--- src/rtl/rob_complete_arbiter_pkg.sv ---
// Shared out-of-order core types: ROB tag width and the execution-unit
// completion packet routed to the reorder buffer.
package ooo_types;

  localparam int ROB_BITS    = 5;
  localparam int NUM_CPL_REQ = 3;

  typedef struct packed {
    logic [ROB_BITS-1:0] tag;
    logic                taken;
    logic [31:0]         target;
  } complete_pkt_t;

endpackage

--- src/rtl/rob_complete_arbiter_cpl_fifo.sv ---
// Small per-requester completion buffer; head is visible combinationally so a
// packet written at one edge can be granted in the very next cycle.
module cpl_fifo
  import ooo_types::*;
#(
  parameter int FIFO_DEPTH = 2
) (
  input  logic                              clk,
  input  logic                              rst_n,
  input  logic                              clear,
  input  logic                              push,
  input  logic                              pop,
  input  complete_pkt_t                     din,
  output complete_pkt_t                     dout,
  output logic [$clog2(FIFO_DEPTH+1)-1:0]   count,
  output logic                              empty,
  output logic                              full
);

  localparam int AW = (FIFO_DEPTH > 1) ? $clog2(FIFO_DEPTH) : 1;
  localparam int CW = $clog2(FIFO_DEPTH + 1);

  complete_pkt_t   r_mem [FIFO_DEPTH];
  logic [AW-1:0]   r_wr_ptr;
  logic [AW-1:0]   r_rd_ptr;
  logic [CW-1:0]   r_count;
  logic            w_push;
  logic            w_pop;

  assign empty  = (r_count == '0);
  assign full   = (r_count == CW'(FIFO_DEPTH));
  assign count  = r_count;
  assign w_push = push & ~full & ~clear;
  assign w_pop  = pop & ~empty & ~clear;
  assign dout   = empty ? '0 : r_mem[r_rd_ptr];

  always_ff @(posedge clk or negedge rst_n) begin
    if (!rst_n) begin
      r_wr_ptr <= '0;
      r_rd_ptr <= '0;
      r_count  <= '0;
    end else if (clear) begin
      r_wr_ptr <= '0;
      r_rd_ptr <= '0;
      r_count  <= '0;
    end else begin
      if (w_push)
        r_wr_ptr <= (r_wr_ptr == AW'(FIFO_DEPTH - 1)) ? '0 : r_wr_ptr + 1'b1;
      if (w_pop)
        r_rd_ptr <= (r_rd_ptr == AW'(FIFO_DEPTH - 1)) ? '0 : r_rd_ptr + 1'b1;
      case ({w_push, w_pop})
        2'b10:   r_count <= r_count + 1'b1;
        2'b01:   r_count <= r_count - 1'b1;
        default: r_count <= r_count;
      endcase
    end
  end

  // Storage carries no reset: the pointers alone decide what is valid.
  always_ff @(posedge clk) begin
    if (w_push)
      r_mem[r_wr_ptr] <= din;
  end

endmodule

--- src/rtl/rob_complete_arbiter.sv ---
// Merges per-unit completion streams onto the ROB's single completion port
// with round-robin fairness; the output is driven straight from FIFO heads.
module rob_complete_arbiter
  import ooo_types::*;
#(
  parameter int NUM_REQ    = NUM_CPL_REQ,
  parameter int FIFO_DEPTH = 2
) (
  input  logic                                        clk,
  input  logic                                        rst_n,
  input  logic                                        flush,
  input  logic          [NUM_REQ-1:0]                 req_valid,
  output logic          [NUM_REQ-1:0]                 req_ready,
  input  complete_pkt_t [NUM_REQ-1:0]                 req_pkt,
  output logic                                        complete_en,
  output logic          [ROB_BITS-1:0]                complete_tag,
  output logic                                        branch_taken,
  output logic          [31:0]                        branch_target,
  output logic          [$clog2(NUM_REQ)-1:0]         grant_id,
  output logic          [$clog2(NUM_REQ*FIFO_DEPTH+1)-1:0] pending_count
);

  localparam int GW  = $clog2(NUM_REQ);
  localparam int CW  = $clog2(FIFO_DEPTH + 1);
  localparam int PCW = $clog2(NUM_REQ * FIFO_DEPTH + 1);

  complete_pkt_t   w_dout  [NUM_REQ];
  logic [CW-1:0]   w_count [NUM_REQ];
  logic [NUM_REQ-1:0] w_empty;
  logic [NUM_REQ-1:0] w_full;
  logic [NUM_REQ-1:0] w_pop;
  logic            w_any;
  logic [GW-1:0]   w_gnt_idx;
  int              w_idx;
  complete_pkt_t   w_head;
  logic [GW-1:0]   r_rr_ptr;

  for (genvar gi = 0; gi < NUM_REQ; gi++) begin : g_fifo
    // Ready is a pure function of occupancy so a full FIFO never relies on
    // a same-cycle grant to make room.
    assign req_ready[gi] = ~w_full[gi] & ~flush & rst_n;
    assign w_pop[gi]     = complete_en && (w_gnt_idx == GW'(gi));

    cpl_fifo #(.FIFO_DEPTH(FIFO_DEPTH)) u_fifo (
      .clk   (clk),
      .rst_n (rst_n),
      .clear (flush),
      .push  (req_valid[gi] & req_ready[gi]),
      .pop   (w_pop[gi]),
      .din   (req_pkt[gi]),
      .dout  (w_dout[gi]),
      .count (w_count[gi]),
      .empty (w_empty[gi]),
      .full  (w_full[gi])
    );
  end

  always_comb begin
    w_any     = 1'b0;
    w_gnt_idx = '0;
    w_idx     = 0;
    for (int k = 0; k < NUM_REQ; k++) begin
      w_idx = (int'(r_rr_ptr) + k) % NUM_REQ;
      if (!w_any && !w_empty[w_idx]) begin
        w_any     = 1'b1;
        w_gnt_idx = GW'(w_idx);
      end
    end
  end

  assign complete_en   = w_any & ~flush;
  assign w_head        = w_dout[w_gnt_idx];
  assign grant_id      = complete_en ? w_gnt_idx : '0;
  assign complete_tag  = complete_en ? w_head.tag : '0;
  assign branch_taken  = complete_en ? w_head.taken : 1'b0;
  assign branch_target = complete_en ? w_head.target : '0;

  always_comb begin
    pending_count = '0;
    for (int k = 0; k < NUM_REQ; k++)
      pending_count = pending_count + PCW'(w_count[k]);
  end

  always_ff @(posedge clk or negedge rst_n) begin
    if (!rst_n)
      r_rr_ptr <= '0;
    else if (complete_en)
      r_rr_ptr <= (w_gnt_idx == GW'(NUM_REQ - 1)) ? '0 : w_gnt_idx + 1'b1;
  end

endmodule

--- config.mk ---
export PLATFORM = ihp-sg13g2
export DESIGN_NAME = rob_complete_arbiter
export DESIGN_NICKNAME = d
export VERILOG_FILES = /design/src/rtl/rob_complete_arbiter_pkg.sv /design/src/rtl/rob_complete_arbiter_cpl_fifo.sv /design/src/rtl/rob_complete_arbiter.sv
export SDC_FILE = /design/constraint.sdc
export NUM_CORES = 1
export LEC_CHECK = 0
export BUFFER_PORTS_ARGS = -buffer_cell sg13g2_buf_2
export CAP_MARGIN = 10
export CORE_MARGIN = 20
export CORE_UTILIZATION = 30
export CTS_CLUSTER_SIZE = 8
export DETAILED_ROUTE_END_ITERATION = 7
export SYNTH_ARGS = -nofsm -noshare
export SYNTH_HDL_FRONTEND = slang
export SYNTH_SLANG_ARGS = --single-unit
--- constraint.sdc ---
create_clock -name clk -period 3.45 [get_ports clk]
set_input_delay 0.5175 -clock clk [delete_from_list [all_inputs] [get_ports clk]]
set_output_delay 0.5175 -clock clk [all_outputs]
set_load 0.02 [all_outputs]
==> results of run 1 <==
-- power groups by stage --
stage | clock (W) | sequential, W | combinational (W)
after floorplan | 0 | 0.00491 | 0.00150
after global placement | 0 | 0.00501 | 0.00191
after detailed placement | 0 | 0.00503 | 0.00191
after CTS | 0.00246 | 0.00500 | 0.00192
after global routing | 0.00256 | 0.00505 | 0.00207
final | 0.00242 | 0.00499 | 0.00190
-- metal layers --
layer | vias to the layer above | routed length [microns]
Metal4 | 0 | 284
Metal1 | 4008 | -
Metal5 | - | 0
Metal2 | 3288 | 22770
Metal3 | 58 | 21290
-- how the worst max path moves through the flow --
stage	slack, ps	depth (start not counted)	from	end
2_1_floorplan	1740	6	flush	branch_target[15]
3_3_place_gp	1050	7	rst_n	g_fifo[2].u_fifo.r_mem[1][20]
3_5_place_dp	1080	7	flush	branch_target[6]
4_1_cts	740	8	g_fifo[0].u_fifo.count[1]	branch_target[6]
5_1_grt	560	8	g_fifo[0].u_fifo.count[1]	branch_target[6]
6_report	760	8	g_fifo[0].u_fifo.count[1]	branch_target[6]
-- cell usage in the layout, fill, tap and decap left out, drive strengths merged, types with 3 or more instances in the layout --
| cell type | n |
|---|---|
| or2 | 4 |
| a221oi | 4 |
| inv | 7 |
| nand2b | 10 |
| a21o | 5 |
| nand4 | 3 |
| mux2 | 345 |
| xnor2 | 12 |
| a21oi | 7 |
| nand2 | 47 |
| a22oi | 38 |
| tiehi | 228 |
| o21ai | 43 |
| nor2b | 4 |
| and2 | 5 |
| nor2 | 14 |
| dfrbpq | 242 |
| nand3 | 8 |
| buf | 293 |
-- per-stage QoR --
| stage | hold slack [ps] | instances |
|---|---|---|
| final | 314.2 | 1326 |
| after global routing | 321.6 | 1326 |
| after CTS | 317.4 | 1326 |
| after detailed placement | 309.3 | 1284 |
| after global placement | 308.0 | 1284 |
| after floorplan | 293.1 | 1108 |
-- registers in the layout (all words and copies together) (netlist names) --
signal and flops:
g_fifo.u_fifo.r_wr_ptr 3, r_rr_ptr 2, g_fifo.u_fifo.r_mem 228, g_fifo.u_fifo.r_rd_ptr 3
g_fifo.u_fifo.count 6
-- cells by family after synthesis --
family / after synthesis / synth area share, %
flip-flops: 242 / 55.24
buffers and inverters: 82 / 6.061
XOR/XNOR: 14 / 0.9468
AO/OA/AOI/OAI: 97 / 4.601
AND/OR/NAND/NOR: 100 / 3.956
other: 1 / 0.03381
multiplexers: 345 / 29.17
-- layout make-up --
| cell class | count | area, sq um | area share (%) |
|---|---|---|---|
| flip-flops and latches | 242 | 11860 | 46.13 |
| multi-input cells | 556 | 8301 | 32.30 |
| repair buffers | 251 | 2143 | 8.337 |
| clock buffers | 42 | 1709 | 6.650 |
| tie cells | 228 | 1655 | 6.438 |
| inverters | 7 | 38.10 | 0.1483 |
-- critical path, cell delays in order, from the launching register on --
cell      delay (ps)
dfrbpq_1         250
nor2_2           150
o21ai_1          120
a221oi_1         480
buf_1            370
buf_1            230
nand2_1           90
o21ai_1           60
buf_2            130
==> flow_summary.json, run 1 <==
{
  "status": "completed",
  "hold_buffers": 0,
  "p_total_w": 0.009309,
  "finalCritPeriodShare_pct": 77.85,
  "hp-class": "register to register",
  "r2r-end": "g_fifo[2].u_fifo.r_mem[1][17]",
  "die_w_microns": 307.5,
  "clk_latency_ps": 290,
  "critPathRequiredTime_ps": 2930,
  "p_int_w": 0.007318,
  "drc_errors": 0,
  "wl_microns": 44340,
  "metal2_usage_pct": 13.99,
  "ant_nets": 0,
  "layout_setup_ws_ps": 764.3,
  "synth_warnings": 1,
  "fin_worst_skew_ps": 9.187,
  "grt_pass1_vias": 8326,
  "path_clk_slew_ps": 30,
  "core.rowCount": 70,
  "synth_top_area_share_pct": 55.24,
  "cts_made_buffers": 40,
  "placed_area_sq_um": 23990,
  "synth_cells": 881,
  "hold_viol": 0,
  "grt_overflow": 0,
  "ff2ff_setup_slack_ps": 1530,
  "syn_to_final_growth_pct": 19.74,
  "synth_seq_cells": 242,
  "gp_congestion": 0.5127,
  "fmax_ghz": 0.3723,
  "die_y_microns": 307.5,
  "tightest_slew_ps": 614.0,
  "maxSlewViolCount": 0,
  "synth_area_leader_cell": "dfrbpq_1",
  "rsz0062_at_grt": "no",
  "core-area_sq_um": 70620,
  "grt.busiest_layer": "Metal2",
  "setup_viol": 0,
  "fp.dieArea_sq_um": 94550,
  "grt_antenna_before_repair": 1,
  "p_leak_nw": 2975,
  "final.setup.tns_ps": 0,
  "io_pins": 167,
  "finish.utilization_pct": 36.40,
  "ys_seq_area_share_pct": 55.24,
  "critPathMaxFanout": 8,
  "power.density_nw_per_um2": 362.2,
  "switching_share_pct": 21.35,
  "ctsResizeCount": 0,
  "reg2reg_from": "g_fifo[2].u_fifo.count[0]",
  "grt_pass1_wl_microns": 64380,
  "wire_per_inst_microns": 33.44,
  "synth_most_common_cell": "mux2_1",
  "vdd_ir_drop_max_mv": 2.825,
  "grt_usage_pct": 6.088,
  "grt.metal3_usage_pct": 10.62,
  "share_comb_of_total_power_pct": 20.4,
  "grt_max_degree": 9,
  "drt_iter0_markers": 255,
  "startpoint_type": "register",
  "synth_common_cells": "345 x mux2_1, 242 x dfrbpq_1, 45 x nand2_1, 43 x o21ai_1, 38 x a22oi_1",
  "num_antenna_cells": 0,
  "postCtsSetupBuffers": 0,
  "final_area_sq_um": 25700,
  "routed_via_density": 5.546,
  "clock_tree.root_cell": "buf_8",
  "place_ws_ps": 1077,
  "syn_area_sq_um": 21460,
  "p_seq_share_pct": 53.6,
  "tapcell.inserted": 0,
  "hold_path_end": "g_fifo[0].u_fifo.r_mem[1][10]",
  "htreeDepth": 3,
  "syn_area_per_cell_sq_um": 24.36,
  "metal4_usage_pct": 0.04987,
  "maxSlewHeadroom_pct": 75.51,
  "worst-r2r-cell-count": 7,
  "crit_path_end_kind": "output pin",
  "arrival_ps": 2170,
  "switching_power_w": 0.001988,
  "drv_fanout": 0,
  "post_synth_num_cell_types": 33,
  "clk_path_buf_depth": 3,
  "start_util_pct": 30.40,
  "cts_sinks": 242,
  "drive_gt1_share_pct": 16.97,
  "hp-start": "g_fifo[0].u_fifo.r_mem[1][10]",
  "cts_tree": "built",
  "first_pass_iters": 4,
  "period_needed_ps": 2686,
  "vias": 7354,
  "synth.area.top_cells": "dfrbpq_1 55%, mux2_1 29%, buf_8 2.1%",
  "fin_nets": 1446,
  "io_buffers": 166,
  "cap_violations": 0,
  "clkPwrFrac_pct": 26.0,
  "nFillCells": 4345,
  "worstHoldPathCells": 1,
  "hpwl_microns": 35090,
  "crit_type": "register to output pin",
  "synth_flop_cell": "dfrbpq_1"
}
No activity file was read; power rests on OpenSTA's default activity.
==> inputs of run 2 (changes only) <==
Clock period 3.45 ns to 2.4 ns, I/O delays scaled along.
==> flow_summary.json, run 2 (same netlist as run 1, synthesis figures left out) <==
{
  "status": "completed",
  "nFillCells": 4368,
  "fin_worst_skew_ps": 11.08,
  "clk_latency_ps": 310,
  "htreeDepth": 3,
  "core.rowCount": 70,
  "path_clk_slew_ps": 30,
  "regMostFlops": "g_fifo.u_fifo.r_mem",
  "grt_overflow": 0,
  "tightest_slew_ps": 485.3,
  "clock_tree.root_cell": "buf_8",
  "timing.hold.ws_ps": 250.3,
  "ant_nets": 0,
  "critPathLaunch": "g_fifo[1].u_fifo.count[1]",
  "fin_nets": 1456,
  "cap_violations": 0,
  "mostFrequentLayoutCell": "mux2_1",
  "ff2ff_setup_slack_ps": 720,
  "arrival_ps": 1840,
  "crit_type": "register to output pin",
  "crit_end": "branch_target[23]",
  "grt_usage_pct": 6.136,
  "clk_path_buf_depth": 3,
  "cts_sinks": 242,
  "cts_tree": "built",
  "fp.dieArea_sq_um": 94550,
  "rsz0062_at_grt": "no",
  "cts_made_buffers": 40,
  "p_leak_nw": 2957,
  "maxSlewHeadroom_pct": 80.65,
  "mostFrequentLayoutCells": "345 x mux2_1, 242 x dfrbpq_1, 228 x tiehi, 187 x buf_2, 63 x buf_1",
  "grt_pass1_wl_microns": 64500,
  "worst-r2r-cell-count": 7,
  "drv_fanout": 0,
  "routed_via_density": 5.603,
  "maxSlewViolCount": 0,
  "grt_antenna_before_repair": 1,
  "vdd_ir_drop_max_mv": 7.649,
  "final.setup.tns_ps": 0,
  "startpoint_type": "register",
  "vias": 7486,
  "syn_to_final_growth_pct": 20.77,
  "grt_pass1_vias": 8360,
  "setup_viol": 0,
  "hold_viol": 0,
  "wire_per_inst_microns": 33.30,
  "period_needed_ps": 2196,
  "wl_microns": 44480,
  "seq_area_sq_um": 11860,
  "first_pass_iters": 4,
  "multi_input_area_sq_um": 8306,
  "gp_congestion": 0.5137,
  "io_pins": 167,
  "tapcell.inserted": 0,
  "largest_reg_flops": 228,
  "core-area_sq_um": 70620,
  "hpwl_microns": 35090,
  "power.density_nw_per_um2": 519.3,
  "die_y_microns": 307.5,
  "critPathMaxFanout": 8,
  "r2r-end": "g_fifo[2].u_fifo.r_mem[0][23]",
  "io_buffers": 166,
  "finalCritPeriodShare_pct": 91.51,
  "die_w_microns": 307.5,
  "crit_path_end_kind": "output pin",
  "drc_errors": 0,
  "hp-class": "input port to register",
  "grt_max_degree": 9,
  "hold_buffers": 0,
  "critPathRequiredTime_ps": 2040,
  "reg2reg_from": "g_fifo[2].u_fifo.count[0]",
  "drive_gt1_share_pct": 18.71,
  "drt_iter0_markers": 234,
  "start_util_pct": 30.40,
  "fmax_ghz": 0.4553,
  "num_antenna_cells": 0
}
[run 2: report_power, final]
group,internal (W),total [W],switching (W)
clock network,0.00227,0.00349,0.00122
registers,0.00680,0.00719,0.000384
logic,0.00151,0.00278,0.00127
total,0.0106,0.0135,0.00287
[run 2: worst min path at each step]
stage / from / end / slack [ps] / cells past startpoint
after floorplan: r_rr_ptr[0] / r_rr_ptr[0] / 290 / 2
after global placement: g_fifo[0].u_fifo.r_mem[0][2] / g_fifo[0].u_fifo.r_mem[0][2] / 310 / 1
after detailed placement: g_fifo[2].u_fifo.r_mem[1][31] / g_fifo[2].u_fifo.r_mem[1][31] / 310 / 1
after CTS: req_pkt[78] / g_fifo[2].u_fifo.r_mem[0][2] / 220 / 2
after global routing: req_pkt[78] / g_fifo[2].u_fifo.r_mem[0][2] / 210 / 2
final: req_pkt[78] / g_fifo[2].u_fifo.r_mem[0][2] / 250 / 2
[run 2: layout make-up]
type	count	share of cell area, %
timing repair buffer	261	9.099
multi-input combinational	556	32.04
inverter	7	0.1470
sequential	242	45.73
tie	228	6.383
clock buffer	42	6.593
[run 2: what timing repair did]
item / in CTS / in global routing
endpoints found under the setup margin: 0 / 28
setup buffers: 0 / 5
gates resized for setup: 0 / 2
[run 2: worst max-delay path, stage by stage (launching register included)]
cell	delay [ps]
dfrbpq_1	250
inv_1	130
nand2_1	130
a21oi_2	210
buf_8	140
buf_1	220
a22oi_1	190
o21ai_1	130
buf_2	130
[run 2: stage by stage]
stage | power (W) | cells | setup slack (ps) | instance area [sq um] | util (%)
floorplan | 0.009209 | 1108 | 989.5 | 23110 | -
global placement | 0.009977 | 1288 | 366.3 | 24160 | 34.21
detailed placement | 0.01002 | 1289 | 278.8 | 24170 | 34.22
CTS | 0.01354 | 1331 | 38.76 | 25880 | 36.64
global route | 0.01400 | 1336 | 15.36 | 25920 | 36.71
finish | 0.01346 | 1336 | 203.7 | 25920 | 36.71
[run 2: layer usage]
layer	track usage, %	wire, microns
Metal5	0	0
Metal4	0	252
Metal3	10.91	21660
Metal2	13.89	22570
==> inputs of run 3 (changes only) <==
Settings changed: CORE_UTILIZATION 30 to 52, CTS_CLUSTER_SIZE 8 to unset, PLACE_DENSITY set to 0.78, RECOVER_POWER set to 50.
==> flow_summary.json, run 3 (same netlist as run 1, synthesis figures left out) <==
{
  "crit_cells": 8,
  "hold_buffers": 0,
  "drive_gt1_share_pct": 16.17,
  "drc_errors": 0,
  "slowest_delay_ps": 250,
  "vdd_ir_drop_max_mv": 9.501,
  "place_ws_ps": 411.0,
  "vias": 7397,
  "die_w_microns": 243.2,
  "highest_layer": "Metal5",
  "ff2ff_setup_slack_ps": 430,
  "maxSlewViolCount": 0,
  "largest_reg_flops": 228,
  "finalCritPeriodShare_pct": 91.65,
  "final.setup.tns_ps": 0,
  "hp-class": "input port to register",
  "io_buffers": 166,
  "num_antenna_cells": 0,
  "first_pass_iters": 4,
  "drt_iter0_markers": 282,
  "cts_tree": "built",
  "period_needed_ps": 2200,
  "grt_pass1_vias": 8321,
  "clock_tree.root_cell": "buf_8",
  "cp_top_family": "buffers and inverters",
  "rsz0062_at_grt": "no",
  "layout_setup_ws_ps": 200.4,
  "crit_buf_inv": 3,
  "crit_type": "register to output pin",
  "clk_latency_ps": 290,
  "arrival_ps": 1840,
  "path_clk_slew_ps": 30,
  "nFillCells": 1967,
  "fp.dieArea_sq_um": 59130,
  "tightest_slew_ps": 534.3,
  "drv_fanout": 0,
  "hp-start": "req_pkt[113]",
  "fmax_ghz": 0.4546,
  "p_leak_nw": 1097,
  "power.density_nw_per_um2": 516.3,
  "die_y_microns": 243.2,
  "worstPathCellList": "or2_1 > a21oi_1 > and2_2 > buf_1 > buf_1 > a22oi_1 > o21ai_1 > buf_2",
  "ant_nets": 0,
  "worst-r2r-cell-count": 7,
  "crit_top_cell": "buf_1",
  "cap_violations": 0,
  "routed_via_density": 5.537,
  "wl_metal2_microns": 21170,
  "fin_worst_skew_ps": 5.670,
  "mostFrequentLayoutCells": "345 x mux2_1, 242 x dfrbpq_1, 228 x tiehi, 168 x buf_2, 91 x buf_1",
  "crit_end": "branch_target[27]",
  "grt_overflow": 0,
  "grt_usage_pct": 8.771,
  "hold_viol": 0,
  "critPathRequiredTime_ps": 2040,
  "fin_nets": 1456,
  "tapcell.inserted": 0,
  "startpoint_type": "register",
  "htreeDepth": 3,
  "start_util_pct": 52.89,
  "wire_per_inst_microns": 29.47,
  "p_total_w": 0.01330,
  "setup_viol": 0,
  "maxSlewHeadroom_pct": 78.69,
  "gp_congestion": 0.5250,
  "r2r-end": "g_fifo[2].u_fifo.r_mem[0][26]",
  "critPathLaunch": "g_fifo[2].u_fifo.count[1]",
  "metal4_length_microns": 477,
  "io_pins": 167,
  "cts_sinks": 242,
  "hpwl_microns": 31190,
  "metal3_length_microns": 17720,
  "core.rowCount": 53,
  "crit_path_end_kind": "output pin",
  "core-area_sq_um": 40580,
  "grt_pass1_wl_microns": 59180,
  "reg2reg_from": "g_fifo[2].u_fifo.count[0]",
  "status": "completed",
  "mostFrequentLayoutCell": "mux2_1",
  "wl_microns": 39370,
  "cts_made_buffers": 40,
  "grt_antenna_before_repair": 0,
  "clk_path_buf_depth": 3,
  "syn_to_final_growth_pct": 19.99,
  "grt_max_degree": 9,
  "regMostFlops": "g_fifo.u_fifo.r_mem",
  "critPathSlowestCell": "dfrbpq_1",
  "critPathMaxFanout": 8
}
==> run 3: cell types whose count changed in the layout (fill, tap and decap cells not counted) <==
cell	before	now
nand2_2	2	0
buf_4	6	2
buf_2	187	168
nor2_2	3	1
buf_1	63	91
nor2b_2	3	1
nor2_1	11	13
buf_8	14	9
nand2_1	45	47
nor2b_1	1	3
==> run 3: through the flow <==
stage / cell area [sq um] / utilization (%) / cells / hold WS, ps
floorplan: 23110 / - / 1108 / 293.1
global placement: 24120 / 59.43 / 1294 / 306.2
detailed placement: 24120 / 59.43 / 1294 / 309.4
CTS: 25820 / 63.64 / 1336 / 239.7
global route: 25760 / 63.47 / 1336 / 233.3
finish: 25760 / 63.47 / 1336 / 266.5
==> run 3: repair_timing <==
item / 4_1_cts / 5_1_grt
resized for setup: 0 / 1
setup buffers: 0 / 0
endpoints found under the setup margin: 0 / 9
hold endpoints to repair: 0 / 0
==> run 3: power by group <==
part	switching, W	internal (W)
registers	0.000381	0.00680
logic	0.00121	0.00146
clock network	0.00118	0.00227
total	0.00277	0.0105
==> run 3: how the worst min path moves through the flow <==
stage,endpoint,slack (ps),cells past startpoint
finish,g_fifo[2].u_fifo.r_mem[0][37],270,2
global route,g_fifo[2].u_fifo.r_mem[1][17],230,2
CTS,g_fifo[2].u_fifo.r_mem[1][33],240,2
detailed placement,g_fifo[1].u_fifo.r_mem[0][34],310,1
global placement,r_rr_ptr[0],310,2
floorplan,r_rr_ptr[0],290,2
==> run 3: cell type report <==
type | count | area [sq um] | share of cell area (%)
Multi-Input combinational cell | 556 | 8285 | 32.17
Inverter | 7 | 38.10 | 0.1479
Tie cell | 228 | 1655 | 6.425
Timing Repair Buffer | 261 | 2214 | 8.595
Sequential cell | 242 | 11860 | 46.03
Clock buffer | 42 | 1709 | 6.636
==> run 3: metal layers <==
layer   up-vias  global-route usage [%]
Metal1     4033                       -
Metal2     3289                   21.41
Metal3       73                   14.30
Metal4        2                  0.1110
Metal5        -                       0
